The PDK used here is IHP SG13G2 with a modified .lib file: the timing, capacitance and power values were changed, while the .lef, .gds and wire RC files are unchanged. All results below are for the modified .lib, and differ from what the original PDK gives.

**src/rtl/bus_drive_arbiter_pkg.sv**
```systemverilog
//==============================================================
// bus_arb_pkg : shared state encodings and defaults for the bus drive arbiter
// Revision 1.0
//==============================================================
`default_nettype none

package bus_arb_pkg;

   typedef enum logic [1:0] {
      ST_IDLE = 2'd0,
      ST_OWN  = 2'd1,
      ST_TURN = 2'd2
   } state_t;

   localparam int DEF_NUM_REQ    = 4;
   localparam int DEF_TURNAROUND = 1;
   localparam int DEF_MAX_HOLD   = 16;

   // Counter width able to hold 0..n-1, never narrower than one bit.
   function automatic int cnt_w(input int n);
      return (n > 1) ? $clog2(n) : 1;
   endfunction

endpackage

`default_nettype wire

```
**src/rtl/bus_drive_arbiter_if.sv**
```systemverilog
//==============================================================
// bus_drive_arbiter_if : request/enable bundle between bus sources and arbiter
// Revision 1.0
//==============================================================
`default_nettype none

interface bus_drive_arbiter_if
   import bus_arb_pkg::*;
#(
   parameter int NUM_REQ = DEF_NUM_REQ,
   parameter int ID_W    = $clog2(NUM_REQ)
);

   logic [NUM_REQ-1:0] req;
   logic [NUM_REQ-1:0] drive_en;
   logic [ID_W-1:0]    grant_id;
   logic               grant_valid;
   logic               bus_turn;
   logic               preempt;

   modport master (
      input  req,
      output drive_en, grant_id, grant_valid, bus_turn, preempt
   );

   modport slave (
      output req,
      input  drive_en, grant_id, grant_valid, bus_turn, preempt
   );

endinterface

`default_nettype wire

```
**src/rtl/bus_drive_arbiter_rr_pick.sv**
```systemverilog
//==============================================================
// rr_pick : first set request scanning upward from rr_ptr, wrapping
// Revision 1.0
//==============================================================
`default_nettype none

module rr_pick
   import bus_arb_pkg::*;
#(
   parameter int NUM_REQ = DEF_NUM_REQ,
   parameter int ID_W    = $clog2(NUM_REQ)
) (
   input  logic [NUM_REQ-1:0] req,
   input  logic [ID_W-1:0]    rr_ptr,
   output logic [ID_W-1:0]    winner,
   output logic               any_req
);

   logic [ID_W-1:0] sel;

   // Scan offsets high to low so the smallest offset from rr_ptr wins last.
   always_comb begin
      winner  = '0;
      sel     = '0;
      any_req = |req;
      for (int off = NUM_REQ - 1; off >= 0; off--) begin
         sel = ID_W'((int'(rr_ptr) + off) % NUM_REQ);
         if (req[sel]) winner = sel;
      end
   end

endmodule

`default_nettype wire

```
**src/rtl/bus_drive_arbiter.sv**
```systemverilog
//==============================================================
// bus_drive_arbiter : round-robin tristate enable sequencer with turnaround and hold limit
// Revision 1.0
//==============================================================
`default_nettype none

module bus_drive_arbiter
   import bus_arb_pkg::*;
#(
   parameter int NUM_REQ    = DEF_NUM_REQ,
   parameter int TURNAROUND = DEF_TURNAROUND,
   parameter int MAX_HOLD   = DEF_MAX_HOLD,
   parameter int ID_W       = $clog2(NUM_REQ)
) (
   input  logic               clk,
   input  logic               reset_n,
   bus_drive_arbiter_if.master bus
);

   localparam int HOLD_W = cnt_w(MAX_HOLD);
   localparam int TURN_W = cnt_w(TURNAROUND);
   localparam logic [HOLD_W-1:0] HOLD_LAST = HOLD_W'(MAX_HOLD - 1);
   localparam logic [TURN_W-1:0] TURN_LAST = TURN_W'(TURNAROUND - 1);

   state_t              state;
   logic [ID_W-1:0]     rr_ptr;
   logic [TURN_W-1:0]   turn_cnt;
   logic [HOLD_W-1:0]   hold_cnt;
   logic [NUM_REQ-1:0]  drive_en;
   logic [ID_W-1:0]     grant_id;
   logic                grant_valid;
   logic                bus_turn;
   logic                preempt;

   logic [ID_W-1:0]     winner;
   logic                any_req;
   logic [ID_W-1:0]     next_ptr;
   logic [NUM_REQ-1:0]  grant_vec;
   logic                owner_req;
   logic                others_req;
   logic                forced;

   rr_pick #(
      .NUM_REQ (NUM_REQ),
      .ID_W    (ID_W)
   ) u_rr_pick (
      .req     (bus.req),
      .rr_ptr  (rr_ptr),
      .winner  (winner),
      .any_req (any_req)
   );

   assign next_ptr   = (winner == ID_W'(NUM_REQ - 1)) ? '0 : winner + ID_W'(1);
   assign grant_vec  = NUM_REQ'(1) << winner;
   // drive_en is one-hot while owning, so it doubles as the owner mask.
   assign owner_req  = |(bus.req & drive_en);
   assign others_req = |(bus.req & ~drive_en);
   assign forced     = (hold_cnt == HOLD_LAST) && others_req;

   always_ff @(posedge clk or negedge reset_n) begin
      if (!reset_n) begin
         state       <= ST_IDLE;
         rr_ptr      <= '0;
         turn_cnt    <= '0;
         hold_cnt    <= '0;
         drive_en    <= '0;
         grant_id    <= '0;
         grant_valid <= 1'b0;
         bus_turn    <= 1'b0;
         preempt     <= 1'b0;
      end else begin
         preempt <= 1'b0;
         case (state)
            ST_IDLE: begin
               if (any_req) begin
                  state       <= ST_OWN;
                  drive_en    <= grant_vec;
                  grant_id    <= winner;
                  grant_valid <= 1'b1;
                  hold_cnt    <= '0;
                  rr_ptr      <= next_ptr;
               end
            end
            ST_OWN: begin
               if (!owner_req || forced) begin
                  state       <= ST_TURN;
                  drive_en    <= '0;
                  grant_valid <= 1'b0;
                  bus_turn    <= 1'b1;
                  turn_cnt    <= TURN_LAST;
                  // A release the owner asked for is not a preemption.
                  preempt     <= owner_req;
               end else if (hold_cnt != HOLD_LAST) begin
                  hold_cnt <= hold_cnt + HOLD_W'(1);
               end
            end
            ST_TURN: begin
               if (turn_cnt == '0) begin
                  bus_turn <= 1'b0;
                  if (any_req) begin
                     state       <= ST_OWN;
                     drive_en    <= grant_vec;
                     grant_id    <= winner;
                     grant_valid <= 1'b1;
                     hold_cnt    <= '0;
                     rr_ptr      <= next_ptr;
                  end else begin
                     state    <= ST_IDLE;
                     grant_id <= '0;
                  end
               end else begin
                  turn_cnt <= turn_cnt - TURN_W'(1);
               end
            end
            default: state <= ST_IDLE;
         endcase
      end
   end

   assign bus.drive_en    = drive_en;
   assign bus.grant_id    = grant_id;
   assign bus.grant_valid = grant_valid;
   assign bus.bus_turn    = bus_turn;
   assign bus.preempt     = preempt;

endmodule

`default_nettype wire
```
**src/flat_wrapper.sv**
```systemverilog
// flat-port wrapper written by rule: the top's interface ports become plain ports
module bus_drive_arbiter_flat import bus_arb_pkg::*;
#(
   parameter int NUM_REQ    = DEF_NUM_REQ,
   parameter int TURNAROUND = DEF_TURNAROUND,
   parameter int MAX_HOLD   = DEF_MAX_HOLD,
   parameter int ID_W       = $clog2(NUM_REQ)
)
  (clk, reset_n, bus_req, bus_drive_en, bus_grant_id, bus_grant_valid, bus_bus_turn, bus_preempt);
  bus_drive_arbiter_if #(.NUM_REQ(NUM_REQ), .ID_W(ID_W)) bus_i ();
  input  logic clk;
  input  logic reset_n;
  input wire logic [$bits(bus_i.req)-1:0] bus_req;
  output wire logic [$bits(bus_i.drive_en)-1:0] bus_drive_en;
  output wire logic [$bits(bus_i.grant_id)-1:0] bus_grant_id;
  output wire logic [$bits(bus_i.grant_valid)-1:0] bus_grant_valid;
  output wire logic [$bits(bus_i.bus_turn)-1:0] bus_bus_turn;
  output wire logic [$bits(bus_i.preempt)-1:0] bus_preempt;
  assign bus_i.req = bus_req;
  assign bus_drive_en = bus_i.drive_en;
  assign bus_grant_id = bus_i.grant_id;
  assign bus_grant_valid = bus_i.grant_valid;
  assign bus_bus_turn = bus_i.bus_turn;
  assign bus_preempt = bus_i.preempt;
  bus_drive_arbiter #(.NUM_REQ(NUM_REQ), .TURNAROUND(TURNAROUND), .MAX_HOLD(MAX_HOLD), .ID_W(ID_W)) u_core (.clk(clk), .reset_n(reset_n), .bus(bus_i));
endmodule
```
**config.mk**
```make
export PLATFORM = ihp-sg13g2
export DESIGN_NAME = bus_drive_arbiter_flat
export DESIGN_NICKNAME = d
export VERILOG_FILES = /design/src/rtl/bus_drive_arbiter_pkg.sv /design/src/rtl/bus_drive_arbiter_if.sv /design/src/rtl/bus_drive_arbiter_rr_pick.sv /design/src/rtl/bus_drive_arbiter.sv /design/src/flat_wrapper.sv
export SDC_FILE = /design/constraint.sdc
export NUM_CORES = 1
export LEC_CHECK = 0
export CAP_MARGIN = 20
export CORE_MARGIN = 22
export CORE_UTILIZATION = 30
export CTS_CLUSTER_DIAMETER = 100
export DETAILED_ROUTE_END_ITERATION = 12
export DONT_BUFFER_PORTS = 1
export LIB_FILES = /design/modified/sg13g2_stdcell_typ_1p20V_25C.lib
export PLACE_DENSITY = 0.56
export REMOVE_ABC_BUFFERS = 1
export SLEW_MARGIN = 15
export SYNTH_ARGS = -nofsm -noshare
export SYNTH_HDL_FRONTEND = slang
export SYNTH_SLANG_ARGS = --single-unit
export TNS_END_PERCENT = 1
```
**constraint.sdc**
```tcl
create_clock -name clk -period 1.6 [get_ports clk]
set_input_delay 0.32 -clock clk [delete_from_list [all_inputs] [get_ports clk]]
set_output_delay 0.32 -clock clk [all_outputs]
set_load 0.01 [all_outputs]
```
**ihp-sg13g2_excerpts/config.mk**
```make
# From ihp-sg13g2/config.mk (excerpt)
# A value set with ?= is a default, which the design's own settings replace.
export DONT_USE_CELLS += \
sg13g2_lgcp_1 \
sg13g2_sighold \
sg13g2_slgcp_1 \
sg13g2_dfrbp_2
export CORE_MARGIN ?= 17.5
export PLACE_DENSITY ?= 0.65
export MIN_ROUTING_LAYER    ?= Metal2
export MAX_ROUTING_LAYER    ?= Metal5
```
**ihp-sg13g2_excerpts/tech.lef**
```lef
# From ihp-sg13g2/lef/sg13g2_tech.lef (excerpt)
LAYER Metal2
  TYPE ROUTING ;
  DIRECTION VERTICAL ;
  PITCH 0.48 ;
  WIDTH 0.20 ;
END Metal2
LAYER Metal3
  TYPE ROUTING ;
  DIRECTION HORIZONTAL ;
  PITCH 0.42 ;
  WIDTH 0.20 ;
END Metal3
LAYER Metal4
  TYPE ROUTING ;
  DIRECTION VERTICAL ;
  PITCH 0.48 ;
  WIDTH 0.20 ;
END Metal4
LAYER Metal5
  TYPE ROUTING ;
  DIRECTION HORIZONTAL ;
  PITCH 0.42 ;
  WIDTH 0.20 ;
END Metal5
# From ihp-sg13g2/lef/sg13g2_stdcell.lef (excerpt)
SITE CoreSite
  CLASS CORE ;
  SIZE 0.48 BY 3.78 ;
END CoreSite
```
**ihp-sg13g2_excerpts/setRC.tcl**
```tcl
# From ihp-sg13g2/setRC.tcl (excerpt)
# Resistance in kohm and capacitance in pF, per um of wire. Final timing uses extracted values instead.
set_layer_rc -layer Metal2 -resistance 2.53519E-03 -capacitance 1.69121E-04
set_layer_rc -layer Metal3 -resistance 1.54329E-03 -capacitance 1.82832E-04
set_layer_rc -layer Metal4 -resistance 6.31424E-04 -capacitance 1.66454E-04
set_layer_rc -layer Metal5 -resistance 6.84051E-04 -capacitance 8.57431E-05
set_wire_rc -signal -resistance 2.07259E-03 -capacitance 1.73072E-04
set_wire_rc -clock -resistance 2.48603E-03 -capacitance 1.44812E-04
```
**ihp-sg13g2_excerpts/modified/cells.lib**
```liberty
/* modified .lib (not the original values) */
/* An excerpt, not the whole library; the values are the modified ones that the flow read. Cells:
   for some kinds of gate, the type with the most total area after synthesis (run 1). It also covers
   part of the worst setup path after layout (run 1). Some of that path's arcs have their delay
   table, with only the index points near the path's slews and loads. Where several tables fit an
   arc's edges, the slowest sets its delay; tables that set no delay on this path are left out.
   Further tables are examples, with their first few index points only. Other cells, attributes and
   tables are omitted. */
/* /design/modified/sg13g2_stdcell_typ_1p20V_25C.lib (modified) */
library (sg13g2_stdcell_typ_1p20V_25C) {
  delay_model : table_lookup;
  capacitive_load_unit (1,pf);
  leakage_power_unit : "1pW";
  time_unit : "1ns";
  voltage_unit : "1V";
  nom_voltage : 1.2;
  power_lut_template (POWER_7x7ds1) {
    variable_1 : input_transition_time;
    variable_2 : total_output_net_capacitance;
  }
  lu_table_template (TIMING_DELAY_7x7ds1) {
    variable_1 : input_net_transition;
    variable_2 : total_output_net_capacitance;
  }
  power_lut_template (passive_POWER_7x1ds1) {
    variable_1 : input_transition_time;
  }
  cell (sg13g2_a21oi_1) {
    area : 9.072;
    cell_leakage_power : 88.1473;
    pin (Y) {
      direction : "output";
      function : "!((A1*A2)+B1)";
      timing () {
        related_pin : "A1";
        timing_sense : negative_unate;
        timing_type : combinational;
        cell_rise (TIMING_DELAY_7x7ds1) {
          index_1 ("0.0186, 0.0966");
          index_2 ("0.001, 0.0234, 0.039");
          values ( \
            "0.0455029, 0.173342, 0.260674", \
            "0.0704684, 0.204827, 0.29257" \
          );
        }
      }
      internal_power () {
        related_pin : "B1";
        rise_power (POWER_7x7ds1) {
          index_1 ("0.0186, 0.0966");
          index_2 ("0.001, 0.0234, 0.039");
          values ( \
            "0.00176382, 0.00211574, 0.00208328", \
            "0.00171707, 0.00192001, 0.00195778" \
          );
        }
      }
    }
    pin (A1) {
      direction : "input";
      capacitance : 0.00337559;
    }
    pin (A2) {
      direction : "input";
      capacitance : 0.00341543;
    }
    pin (B1) {
      direction : "input";
      capacitance : 0.00322368;
    }
  }
  cell (sg13g2_and2_1) {
    area : 9.072;
    cell_leakage_power : 173.389;
    pin (X) {
      direction : "output";
      function : "(A*B)";
      timing () {
        related_pin : "A";
        timing_sense : positive_unate;
        timing_type : combinational;
        cell_rise (TIMING_DELAY_7x7ds1) {
          index_1 ("0.0186, 0.0966");
          index_2 ("0.001, 0.0234, 0.039");
          values ( \
            "0.0464082, 0.0945574, 0.125149", \
            "0.068941, 0.117772, 0.14831" \
          );
        }
      }
    }
    pin (A) {
      direction : "input";
      capacitance : 0.00244086;
    }
    pin (B) {
      direction : "input";
      capacitance : 0.00243468;
    }
  }
  cell (sg13g2_buf_2) {
    area : 9.072;
    cell_leakage_power : 156.129;
    pin (X) {
      direction : "output";
      function : "A";
      timing () {
        related_pin : "A";
        timing_sense : positive_unate;
        timing_type : combinational;
        cell_rise (TIMING_DELAY_7x7ds1) {
          index_1 ("0.0186, 0.0966, 0.174");
          index_2 ("0.001, 0.0468, 0.078");
          values ( \
            "0.0392478, 0.0883414, 0.118977", \
            "0.0654559, 0.115306, 0.145908", \
            "0.0824131, 0.1333, 0.163949" \
          );
        }
      }
    }
    pin (A) {
      direction : "input";
      capacitance : 0.00233114;
    }
  }
  cell (sg13g2_dfrbpq_1) {
    area : 48.9888;
    cell_leakage_power : 398.202;
    pin (Q) {
      direction : "output";
      function : "IQ";
      timing () {
        related_pin : "CLK";
        timing_sense : non_unate;
        timing_type : rising_edge;
        cell_rise (TIMING_DELAY_7x7ds1) {
          index_1 ("0.0186, 0.0966, 0.174");
          index_2 ("0.001, 0.0234, 0.039");
          values ( \
            "0.126613, 0.17946, 0.214546", \
            "0.157045, 0.210359, 0.245539", \
            "0.177837, 0.231053, 0.266224" \
          );
        }
      }
    }
    pin (CLK) {
      direction : "input";
      capacitance : 0.00321283;
      internal_power () {
        rise_power (passive_POWER_7x1ds1) {
          index_1 ("0.0186, 0.0966, 0.174");
          values ( \
            "0.0086165, 0.00831519, 0.00833578" \
          );
        }
      }
    }
    pin (D) {
      direction : "input";
      capacitance : 0.00164676;
    }
    pin (RESET_B) {
      direction : "input";
      capacitance : 0.00590053;
    }
    ff (IQ,IQN) {
      clear : "RESET_B'";
      clocked_on : "CLK";
      next_state : "D";
    }
  }
  cell (sg13g2_inv_1) {
    area : 5.4432;
    cell_leakage_power : 95.1348;
    pin (Y) {
      direction : "output";
      function : "!(A)";
      timing () {
        related_pin : "A";
        timing_sense : negative_unate;
        timing_type : combinational;
        cell_rise (TIMING_DELAY_7x7ds1) {
          index_1 ("0.0186, 0.0966");
          index_2 ("0.001, 0.0234, 0.039");
          values ( \
            "0.0150122, 0.0619747, 0.09354", \
            "0.0290784, 0.0929867, 0.12581" \
          );
        }
      }
    }
    pin (A) {
      direction : "input";
      capacitance : 0.0030395;
    }
  }
  cell (sg13g2_mux2_2) {
    area : 19.9584;
    cell_leakage_power : 380.429;
    pin (X) {
      direction : "output";
      function : "(!S*A0)+(S*A1)";
      timing () {
        related_pin : "S";
        timing_sense : negative_unate;
        timing_type : combinational;
        when : "(A0 * !A1)";
        cell_fall (TIMING_DELAY_7x7ds1) {
          index_1 ("0.0186, 0.0966");
          index_2 ("0.001, 0.0468, 0.078");
          values ( \
            "0.182354, 0.271952, 0.315313", \
            "0.220381, 0.310266, 0.353403" \
          );
        }
      }
    }
    pin (A0) {
      direction : "input";
      capacitance : 0.00363142;
    }
    pin (A1) {
      direction : "input";
      capacitance : 0.0037666;
    }
    pin (S) {
      direction : "input";
      capacitance : 0.00660526;
    }
  }
  cell (sg13g2_nand2_1) {
    area : 7.2576;
    cell_leakage_power : 63.3716;
    pin (Y) {
      direction : "output";
      function : "!(A*B)";
      timing () {
        related_pin : "A";
        timing_sense : negative_unate;
        timing_type : combinational;
        cell_rise (TIMING_DELAY_7x7ds1) {
          index_1 ("0.0186, 0.0966, 0.174");
          index_2 ("0.001, 0.0234");
          values ( \
            "0.0190831, 0.0729627", \
            "0.0367127, 0.108791", \
            "0.0455106, 0.137179" \
          );
        }
      }
      internal_power () {
        related_pin : "B";
        rise_power (POWER_7x7ds1) {
          index_1 ("0.0186, 0.0966, 0.174");
          index_2 ("0.001, 0.0234, 0.039");
          values ( \
            "0.00145779, 0.00156805, 0.00154961", \
            "0.00134379, 0.00146632, 0.0014702", \
            "0.00143073, 0.00142023, 0.00144797" \
          );
        }
      }
    }
    pin (A) {
      direction : "input";
      capacitance : 0.00265506;
    }
    pin (B) {
      direction : "input";
      capacitance : 0.00273987;
    }
  }
  cell (sg13g2_nor2_1) {
    area : 7.2576;
    cell_leakage_power : 140.141;
    pin (Y) {
      direction : "output";
      function : "!(A+B)";
    }
    pin (A) {
      direction : "input";
      capacitance : 0.00291905;
    }
    pin (B) {
      direction : "input";
      capacitance : 0.0028023;
    }
  }
  cell (sg13g2_nor2b_1) {
    area : 9.072;
    pin (Y) {
      direction : "output";
      function : "!(A+!B_N)";
      timing () {
        related_pin : "A";
        timing_sense : negative_unate;
        timing_type : combinational;
        cell_rise (TIMING_DELAY_7x7ds1) {
          index_1 ("0.0186, 0.0966");
          index_2 ("0.001, 0.0234");
          values ( \
            "0.0275512, 0.131109", \
            "0.0454382, 0.158621" \
          );
        }
      }
    }
    pin (A) {
      direction : "input";
      capacitance : 0.00280654;
    }
    pin (B_N) {
      direction : "input";
      capacitance : 0.00217529;
    }
  }
  cell (sg13g2_nor3_1) {
    area : 9.072;
    pin (Y) {
      direction : "output";
      function : "!(A+B+C)";
      timing () {
        related_pin : "B";
        timing_sense : negative_unate;
        timing_type : combinational;
        cell_fall (TIMING_DELAY_7x7ds1) {
          index_1 ("0.0186, 0.0966");
          index_2 ("0.001, 0.0234");
          values ( \
            "0.021341, 0.0599123", \
            "0.0433136, 0.0962637" \
          );
        }
      }
    }
    pin (A) {
      direction : "input";
      capacitance : 0.00289054;
    }
    pin (B) {
      direction : "input";
      capacitance : 0.00290137;
    }
    pin (C) {
      direction : "input";
      capacitance : 0.00278281;
    }
  }
  cell (sg13g2_o21ai_1) {
    area : 9.072;
    cell_leakage_power : 120.308;
    pin (Y) {
      direction : "output";
      function : "!((A1+A2)*B1)";
      timing () {
        related_pin : "B1";
        timing_sense : negative_unate;
        timing_type : combinational;
        when : "(!A1 * A2)";
        cell_rise (TIMING_DELAY_7x7ds1) {
          index_1 ("0.0186, 0.0966, 0.174");
          index_2 ("0.001, 0.0234");
          values ( \
            "0.0288324, 0.114249", \
            "0.0549912, 0.161982", \
            "0.0687635, 0.201795" \
          );
        }
      }
    }
    pin (A1) {
      direction : "input";
      capacitance : 0.00313554;
    }
    pin (A2) {
      direction : "input";
      capacitance : 0.00310676;
    }
    pin (B1) {
      direction : "input";
      capacitance : 0.00298496;
    }
  }
  cell (sg13g2_or4_1) {
    area : 14.5152;
    cell_leakage_power : 124.109;
    pin (X) {
      direction : "output";
      function : "(A+B+C+D)";
      timing () {
        related_pin : "C";
        timing_sense : positive_unate;
        timing_type : combinational;
        cell_fall (TIMING_DELAY_7x7ds1) {
          index_1 ("0.0186, 0.0966");
          index_2 ("0.001, 0.0234");
          values ( \
            "0.197823, 0.300924", \
            "0.228319, 0.33218" \
          );
        }
      }
    }
    pin (A) {
      direction : "input";
      capacitance : 0.00287251;
    }
    pin (B) {
      direction : "input";
      capacitance : 0.00277184;
    }
    pin (C) {
      direction : "input";
      capacitance : 0.00273547;
    }
    pin (D) {
      direction : "input";
      capacitance : 0.00264434;
    }
  }
  cell (sg13g2_xnor2_1) {
    area : 14.5152;
    cell_leakage_power : 190.872;
    pin (Y) {
      direction : "output";
      function : "!(A^B)";
      timing () {
        related_pin : "A";
        timing_sense : non_unate;
        timing_type : combinational;
        cell_rise (TIMING_DELAY_7x7ds1) {
          index_1 ("0.0186, 0.0966");
          index_2 ("0.001, 0.0234, 0.039");
          values ( \
            "0.0446048, 0.15286, 0.226605", \
            "0.067189, 0.179238, 0.253281" \
          );
        }
      }
    }
    pin (A) {
      direction : "input";
      capacitance : 0.00612775;
    }
    pin (B) {
      direction : "input";
      capacitance : 0.00554626;
    }
  }
}
```
The following results are with the modified .lib, not the original.
# Use of the excerpt's cells after synthesis (run 1)

Cells by type:

| cell type        | count | total area (µm²) |
|---|---|---|
| dfrbpq_1         | 17    | 832.8 |
| a21oi_1          | 10    | 90.7 |
| nand2_1          | 10    | 72.6 |
| o21ai_1          | 8     | 72.6 |
| inv_1            | 9     | 49.0 |
| mux2_2           | 2     | 39.9 |
| nor2_1           | 4     | 29.0 |
| nor2b_1          | 3     | 27.2 |
| or4_1            | 1     | 14.5 |
| xnor2_1          | 1     | 14.5 |
| and2_1           | 1     | 9.1 |
| buf_2            | 1     | 9.1 |
| nor3_1           | 1     | 9.1 |
| other types (10) | 26    | 286.5 |
| total            | 94    | 1556.6 |

# Worst setup path after layout (run 1), arc by arc

With extracted wires. A load is pins plus wire; the timer also models wire resistance, so a delay can differ from the table's value at that load.

Kind: register to register
Clock arrival at the launching flip-flop: 0.1258 ns

Arcs:

| cell type | timing arc | edges        | wire delay to the input (ns) | input transition (ns) | fanout | load (pF) | cell delay (ns) |
|---|---|---|---|---|---|---|---|
| dfrbpq_1  | CLK to Q   | rise to rise | 0.0000                       | 0.0311                | 6      | 0.0274    | 0.1933 |
| mux2_2    | S to X     | rise to fall | 0.0002                       | 0.0947                | 1      | 0.0057    | 0.2286 |
| nor2b_1   | A to Y     | fall to rise | 0.0001                       | 0.0465                | 2      | 0.0103    | 0.0784 |
| nor3_1    | B to Y     | rise to fall | 0.0002                       | 0.0808                | 4      | 0.0201    | 0.0814 |
| or4_1     | C to X     | fall to fall | 0.0001                       | 0.0632                | 1      | 0.0042    | 0.2301 |
| o21ai_1   | B1 to Y    | fall to rise | 0.0000                       | 0.0536                | 1      | 0.0019    | 0.0443 |

Arrival: 0.9825 ns
Required time: 1.6238 ns
Setup slack: 0.6413 ns

The following results are with the modified .lib, not the original.
==> results of run 1 <==
-- worst max-delay path: stages (launching register included) --
cell,delay [ns]
dfrbpq_1,0.19
mux2_2,0.23
nor2b_1,0.08
nor3_1,0.08
or4_1,0.23
o21ai_1,0.04
-- Yosys cell counts (2+ instances only) --
library cell,instances,area (µm²)
nand2b_1,4,36.29
mux2_2,2,39.92
nor2_1,4,29.03
nand4_1,2,21.77
nand3_1,3,27.22
nand2_1,10,72.58
dfrbpq_1,17,832.8
inv_1,9,48.99
nor2b_1,3,27.22
nor4_1,2,21.77
a22oi_1,4,43.39
a21oi_1,10,90.72
nand3b_1,2,25.40
o21ai_1,8,72.58
a21o_1,6,76.20
-- cell families (layout without fill, tap and decap cells) --
family                    after synthesis  in the layout  synth area share, %
AOI/OAI and AO/OA                      29             29                19.11
xor gates and xnor gates                1              1               0.9325
buffers and inverters                  11             20                4.429
DFF                                    17             17                53.50
muxes                                   2              2                2.564
and+or+nand+nor                        34             34                19.47
-- stage by stage --
step,area (µm²),hold slack (ns),setup slack (ns),instances,power (µW)
floorplan,1548,0.2285,0.5953,93,976.2
global placement,1562,0.2508,0.5454,95,1086
detailed placement,1562,0.2512,0.5037,95,1081
global route,1678,0.2722,0.5477,103,1453
finish,1678,0.2585,0.6413,103,1353
CTS,1678,0.2575,0.6268,103,1371
-- flip-flops by register name (all words and copies together) (netlist names) --
register	cells
u_core.bus.preempt	1
u_core.state	2
u_core.rr_ptr	2
u_core.bus.drive_en	4
u_core.hold_cnt	4
u_core.bus.grant_valid	1
u_core.bus.bus_turn	1
u_core.bus.grant_id	2
-- layout by cell type (no fill, tap or decap), drive strengths merged --
| cell type | instances |
|---|---|
| o21ai | 8 |
| nand3b | 2 |
| or4 | 1 |
| nand2b | 4 |
| and2 | 1 |
| nand4 | 2 |
| dfrbpq | 17 |
| xnor2 | 1 |
| a21oi | 10 |
| inv | 10 |
| nand2 | 10 |
| or2 | 1 |
| buf | 10 |
| a221oi | 1 |
| nor4 | 2 |
| mux2 | 2 |
| nand3 | 3 |
| a21o | 6 |
| nor2b | 3 |
| nor2 | 4 |
| a22oi | 4 |
| nor3 | 1 |
-- power breakdown --
| group | internal, µW | switching (µW) | total, µW |
|---|---|---|---|
| Combinational | 129 | 201 | 330 |
| Clock | 169 | 110 | 279 |
| Sequential | 624 | 120 | 744 |
-- worst max path at each step --
stage | startpoint | end | slack (ns)
3_3_place_gp | bus_req[1] | u_core.bus.drive_en[1] | 0.55
2_1_floorplan | bus_req[3] | u_core.hold_cnt[2] | 0.60
6_report | u_core.rr_ptr[1] | u_core.bus.drive_en[0] | 0.64
5_1_grt | bus_req[1] | u_core.bus.drive_en[1] | 0.55
4_1_cts | bus_req[1] | u_core.bus.drive_en[1] | 0.63
3_5_place_dp | bus_req[1] | u_core.bus.drive_en[1] | 0.50
-- per-layer routing --
metal / wire [µm] / global-route usage (%) / vias to the layer above
Metal5: 0 / 0 / -
Metal3: 1258 / 4.840 / 8
Metal1: - / - / 362
Metal4: 37 / 0 / 0
Metal2: 1302 / 7.175 / 319
-- area by class of cell --
class / count / area [µm²] / area share, %
Multi-Input combinational cell: 66 / 655.0 / 39.03
Clock buffer: 8 / 116.1 / 6.919
Inverter: 10 / 59.88 / 3.568
Sequential cell: 17 / 832.8 / 49.62
Timing Repair Buffer: 2 / 14.52 / 0.8649
==> flow_summary.ini, run 1 <==
[sta]
grt_setup_unrepaired = no
max_slew_margin_pct = 90.08
fin_setup_tns_ns = 0
maxSlewViolCount = 0
finalCritPeriodShare_pct = 59.92
drv_fanout = 0
setup_violations = 0
fin_crit_ns = 0.9587
fin_worst_skew_ns = 0.004406
fmax_mhz = 1043
hold_violations = 0
worst_slew_pin_slew_ns = 0.2489

[finish]
finalCoreUtilization_pct = 34.49
finalNetCount = 108
diodes = 0
fillers = 317
drive_above_1_share_pct = 10.68
syn_to_final_growth_pct = 7.809

[placed_design]
io_buffer_count = 0
gp_congestion = 0.4798
hpwlAfterDp_mm = 1.980

[min_path]
min_delay_path_depth = 2
holdPathEnd = u_core.hold_cnt[3]
hold_class = reg -> reg
hp-start = u_core.hold_cnt[3]

[setup_path]
worstPathMaxFanout = 6
worst-r2r-setup-slack_ns = 0.64
r2r-end = u_core.bus.drive_en[0]
timing.rr.start = u_core.rr_ptr[1]
worstPathRequired_ns = 1.62
r2r_cells = 5
setup.worst_path.start_class = register
criticalPathCategory = reg -> reg
end_kind = register
worstPathArrival_ns = 0.98

[yosys]
synth-seq-cells = 17
yosysWarnings = 1
synth-seq-area-share_pct = 53.50
synth.distinct_cells = 23
synth_flop_cell = dfrbpq_1
syn-cell-area_um2 = 1557
syn_area_per_cell_um2 = 16.56
postSynthCellCount = 94

[clocking]
insertion_delay_ns = 0.13
postCtsSetupBuffers = 0
cts_root_buf = buf_4
cts-resized-gates = 0
path_clk_slew_ns = 0.03
h-tree-depth = 2
cts_buffer_depth = 2
cts_sinks = 17
cts_buffers = 5
cts_tree = built
cts_hold_buf = 0

[power_and_ir_drop]
leakage_uw = 0.1774
vdd_ir_drop_max_v = 0.006728
pwr_density_cell_nw_per_um2 = 806.3

[drt]
via_per_inst = 6.689
vias = 689
ant_nets = 0
route.detailed.drc = 0
firstDrtPassIters = 4
wl_mm = 2.598
drt_iter0_markers = 49
post_drt_wl_per_cell_um = 25.22

[die]
initial_core_util_pct = 31.99
rows = 18
core_area_um2 = 4866
die_h_um = 116.0
die_area_um2 = 13460
floorplan.die.width_um = 116.0
tap_cells = 0
num_io_pins = 15

[global_routing]
grt_max_degree = 18
grt_pass1_vias = 698
grt_pass1_wl_mm = 4.269
antenna_found_initial = 0
grt_usage_pct = 2.932
grt-ovfl-total = 0

[flow_run]
max-cap-violations = 0

[status]
status = completed
No activity file was read; power rests on OpenSTA's default activity.
==> run 2: changes to the inputs <==
Settings changed: PLACE_DENSITY 0.56 to 0.57.
Clock period 1.6 ns to 0.8 ns, I/O delays scaled along.
The following results are with the modified .lib, not the original.
==> run 2 against run 1 <==
  * The run now ends with setup timing unresolved
  * Critical path type unchanged
  * Maximum frequency grew 13%
  * Global-route usage grew 0.58 points
  * Critical endpoint unchanged
  * Non-clock buffer count grew 28
  * Via count grew 17%
  * Utilization grew 5.3 points
  * Die area is the same
  * Power grew 130%
  * Combinational power grew to 3.2 times the previous value
  * Worst hold slack lost 0.15 ns
  * Flip-flop and latch count is the same
  * Cell area grew 15%
==> flow_summary.ini, run 2 (same netlist as run 1, synthesis figures left out) <==
[drt]
route.detailed.drc = 0
wl_mm = 3.103
ant_nets = 0
firstDrtPassIters = 4
via_per_inst = 6.137
vias = 804
post_drt_wl_per_cell_um = 23.69
drt_iter0_markers = 49

[clocking]
h-tree-depth = 2
insertion_delay_ns = 0.13
cts_sinks = 17
cts_tree = built
cts_root_buf = buf_4
cts_buffers = 5
path_clk_slew_ns = 0.03
cts_buffer_depth = 2
cts_hold_buf = 0

[finish]
final_common_cell = buf_1
diodes = 0
final_cell_area_um2 = 1934
finalNetCount = 136
finalCoreUtilization_pct = 39.75
syn_to_final_growth_pct = 24.24
reg_top3 = u_core.bus.drive_en x4, u_core.hold_cnt x4
drive_above_1_share_pct = 20.61
final_cell_mix = 22 x buf_1, 13 x dfrbpq_1, 10 x nand2_1, 9 x a21oi_1

[sta]
drv_fanout = 0
fin_worst_skew_ns = 0.002374
finalCritPeriodShare_pct = 105.6
worst_slew_pin_slew_ns = 0.2222
setup_violations = 6
whs_ns = 0.1107
max_slew_margin_pct = 91.14
worst_slack_ns = -0.04489
fmax_mhz = 1184
grt_setup_unrepaired = yes
maxSlewViolCount = 0
hold_violations = 0
fin_crit_ns = 0.8449

[setup_path]
end_kind = register
crit_slowest_cell = or4_1
worstPathArrival_ns = 0.86
r2r_cells = 5
setup.worst_path.start_class = register
worstPathMaxFanout = 2
worstPathRequired_ns = 0.82
critPathMaxStageDelay_ns = 0.22
criticalPathCategory = reg -> reg
crit_chain = mux2_2 -> nor2b_2 -> nor3_1 -> or4_1 -> o21ai_1

[min_path]
hold_class = in -> async

[global_routing]
grt_usage_pct = 3.516
grt_pass1_wl_mm = 5.155
grt_max_degree = 18
antenna_found_initial = 0
grt-ovfl-total = 0
grt_pass1_vias = 843

[power_and_ir_drop]
vdd_ir_drop_max_v = 0.01422
leakage_uw = 0.1674
p_total_uw = 3060
pwr_density_cell_nw_per_um2 = 1582

[status]
violations = setup timing
status = finished, violations left

[placed_design]
hpwlAfterDp_mm = 2.352
placed_area_um2 = 1753
gp_congestion = 0.4749
io_buffer_count = 0
post-place-ws_ns = -0.04799

[die]
core_area_um2 = 4866
die_h_um = 116.0
tap_cells = 0
rows = 18
die_area_um2 = 13460
initial_core_util_pct = 31.99
num_io_pins = 15
floorplan.die.width_um = 116.0

[flow_run]
max-cap-violations = 0
run 2: final timing paths:
check | from | endpoint | slack (ns)
max in group asynchronous | reset_n | u_core.bus.drive_en[3] | 0.67
min in group clk | u_core.rr_ptr[0] | u_core.rr_ptr[0] | 0.26
worst min-delay path | reset_n | u_core.bus.grant_id[0] | 0.11
worst min register to register | u_core.rr_ptr[0] | u_core.rr_ptr[0] | 0.26
worst max register to register | u_core.rr_ptr[1] | u_core.bus.drive_en[0] | -0.04
worst max-delay path | u_core.rr_ptr[1] | u_core.bus.drive_en[0] | -0.04
run 2: per-layer routing:
layer	track usage (%)	share of wire (%)	wire length [µm]	vias to the layer above
Metal1	-	-	-	418
Metal2	9.613	53	1660	360
Metal3	4.996	43	1322	26
Metal4	0.06966	3.8	119	0
Metal5	0	0	0	-
run 2: layout make-up:
| class | instances | area, µm² |
|---|---|---|
| flip-flops and latches | 17 | 840.1 |
| clock buffers | 8 | 116.1 |
| fillers | 305 | 2932 |
| multi-input cells | 66 | 669.5 |
| inverters | 10 | 61.69 |
| repair buffers | 30 | 246.8 |
run 2: worst max-delay path, delay by kind of cell (launching register included):
kind             cells  cell delay, ns
flip-flops           1            0.16
AO/OA/AOI/OAI        1            0.05
AND/OR/NAND/NOR      3            0.31
multiplexers         1            0.21
run 2: report_power, final:
part | internal (µW) | switching, µW | total, µW
registers | 1260 | 160 | 1420
clock network | 339 | 231 | 571
logic | 470 | 600 | 1070
total | 2070 | 991 | 3060
run 2: timing repair:
action                     4_1_cts  5_1_grt
setup endpoints to repair        7       12
pin swaps                        3        6
gates resized for setup          4        8
setup buffers                    1        2
run 2: stage by stage:
| step | TNS [ns] | instances |
|---|---|---|
| after detailed placement | -0.2240 | 120 |
| after floorplan | -0.1132 | 93 |
| final | -0.1856 | 131 |
| after global routing | -0.7342 | 131 |
| after CTS | -0.08815 | 129 |
| after global placement | -0.1423 | 120 |
==> run 3: changes to the inputs <==
Settings changed: HOLD_SLACK_MARGIN from default to 0.15.
The following results are with the modified .lib, not the original.
==> run 3 against run 2 <==
  * The run still ends with setup timing unresolved
  * Non-clock buffer count is 3 higher
  * Clock-buffer cell count stayed put
  * Global-route usage stayed put
  * Routed wire length is 5.2% higher
  * First-iteration DRC count is 10% lower
  * Clock power hardly changed
  * Setup slack worse by 0.0073 ns
  * Final cell count is 2.3% higher
  * Critical path type unchanged
  * Critical endpoint is now u_core.bus.grant_id[1]
==> flow_summary.ini, run 3 (same netlist as run 1, synthesis figures left out) <==
[global_routing]
grt_usage_pct = 3.516
grt_pass1_vias = 846
antenna_found_initial = 0
grt-ovfl-total = 0
grt_max_degree = 18
grt_pass1_wl_mm = 5.162

[finish]
final_cell_mix = 23 x buf_1, 13 x dfrbpq_1, 10 x nand2_1, 9 x a21oi_1
reg_top3 = u_core.bus.drive_en x4, u_core.hold_cnt x4
instances_no_fill = 134
drive_above_1_share_pct = 20.90
diodes = 0
final_common_cell = buf_1
syn_to_final_growth_pct = 26.34
final_cell_area_um2 = 1967
finalNetCount = 139

[sta]
fin_crit_ns = 0.8522
finalCritPeriodShare_pct = 106.5
worst_slack_ns = -0.05216
drv_fanout = 0
hold_violations = 0
fmax_mhz = 1173
setup_violations = 6
max_slew_margin_pct = 90.60
fin_worst_skew_ns = 0.002358
maxSlewViolCount = 0
grt_setup_unrepaired = yes
worst_slew_pin_slew_ns = 0.2356
fin_setup_tns_ns = -0.2382

[placed_design]
dp_cells = 120
io_buffer_count = 0
post-place-ws_ns = -0.04799
placed_area_um2 = 1753
hpwlAfterDp_mm = 2.352
gp_congestion = 0.4749

[setup_path]
criticalPathCategory = reg -> reg
worstPathRequired_ns = 0.83
worstPathArrival_ns = 0.88
crit_slowest_cell = a221oi_1
setup.worst_path.start_class = register
worstPathMaxFanout = 5
critPathMaxStageDelay_ns = 0.22
end_kind = register
crit_chain = buf_8 -> o21ai_1 -> a221oi_1 -> buf_2 -> buf_1 -> mux2_2

[drt]
firstDrtPassIters = 4
drt_iter0_markers = 44
vias = 836
ant_nets = 0
post_drt_wl_per_cell_um = 24.35
via_per_inst = 6.239
wl_metal4_um = 134
wl_metal3_mm = 1.394
drt-metal2-wl_mm = 1.734
wl_mm = 3.263
route.detailed.drc = 0

[die]
core_area_um2 = 4866
num_io_pins = 15
die_area_um2 = 13460
die_h_um = 116.0
rows = 18
tap_cells = 0
initial_core_util_pct = 31.99
floorplan.die.width_um = 116.0

[clocking]
h-tree-depth = 2
insertion_delay_ns = 0.13
cts_buffer_depth = 2
path_clk_slew_ns = 0.03
cts_sinks = 17
cts_root_buf = buf_4
cts_buffers = 5
cts_tree = built

[status]
violations = setup timing
status = finished, violations left

[power_and_ir_drop]
leakage_uw = 0.1657
vdd_ir_drop_max_v = 0.01900
pwr_density_cell_nw_per_um2 = 1568
p_total_uw = 3084

[flow_run]
max-cap-violations = 0

[min_path]
hold_class = reg -> reg
-- run 3: final timing paths --
kind	to	slack [ns]	start	cells after the start
worst min-delay path	u_core.rr_ptr[0]	0.26	u_core.rr_ptr[0]	2
worst max-delay path	u_core.bus.grant_id[1]	-0.05	u_core.rr_ptr[1]	6
worst max register to register	u_core.bus.grant_id[1]	-0.05	u_core.rr_ptr[1]	6
max in group asynchronous	u_core.bus.bus_turn	0.02	reset_n	3
min in group asynchronous	u_core.hold_cnt[3]	0.43	reset_n	1
worst min register to register	u_core.rr_ptr[0]	0.26	u_core.rr_ptr[0]	2
-- run 3: where the power goes --
part,switching (µW),total [µW],internal [µW]
logic,617,1090,474
clock network,233,572,339
registers,160,1420,1260
total,1010,3080,2070
-- run 3: per-stage QoR --
step	hold slack (ns)	util (%)
global route	0.2742	40.42
CTS	0.2570	39.34
finish	0.2607	40.42
detailed placement	0.2469	36.02
global placement	0.2473	36.02
floorplan	0.2285	-
-- run 3: critical path, delay by kind of cell, from the launching register on --
kind / cells / cell delay [ns]
buf+inv: 3 / 0.20
flops: 1 / 0.16
mux: 1 / 0.12
compound gates: 2 / 0.27
-- run 3: cell type report --
type                       count  area, µm²
fill                         305       2899
sequential                    17      840.1
clock buffer                   8      116.1
inverter                      10      61.69
multi-input combinational     66      669.5
timing repair buffer          33      279.4
-- run 3: repair_timing --
item,4_1_cts,5_1_grt
hold buffers,1,0
setup buffers,1,2
resized for setup,4,9
endpoints found under the hold margin,17,0
setup endpoints to repair,7,20
pin swaps,3,6
-- run 3: routing by layer --
layer / up-vias / GRT usage, % / share of wire [%]
Metal4: 0 / 0.06966 / 4.1
Metal3: 29 / 5.048 / 43
Metal2: 381 / 9.544 / 53
Metal5: - / 0 / 0
Metal1: 426 / - / -
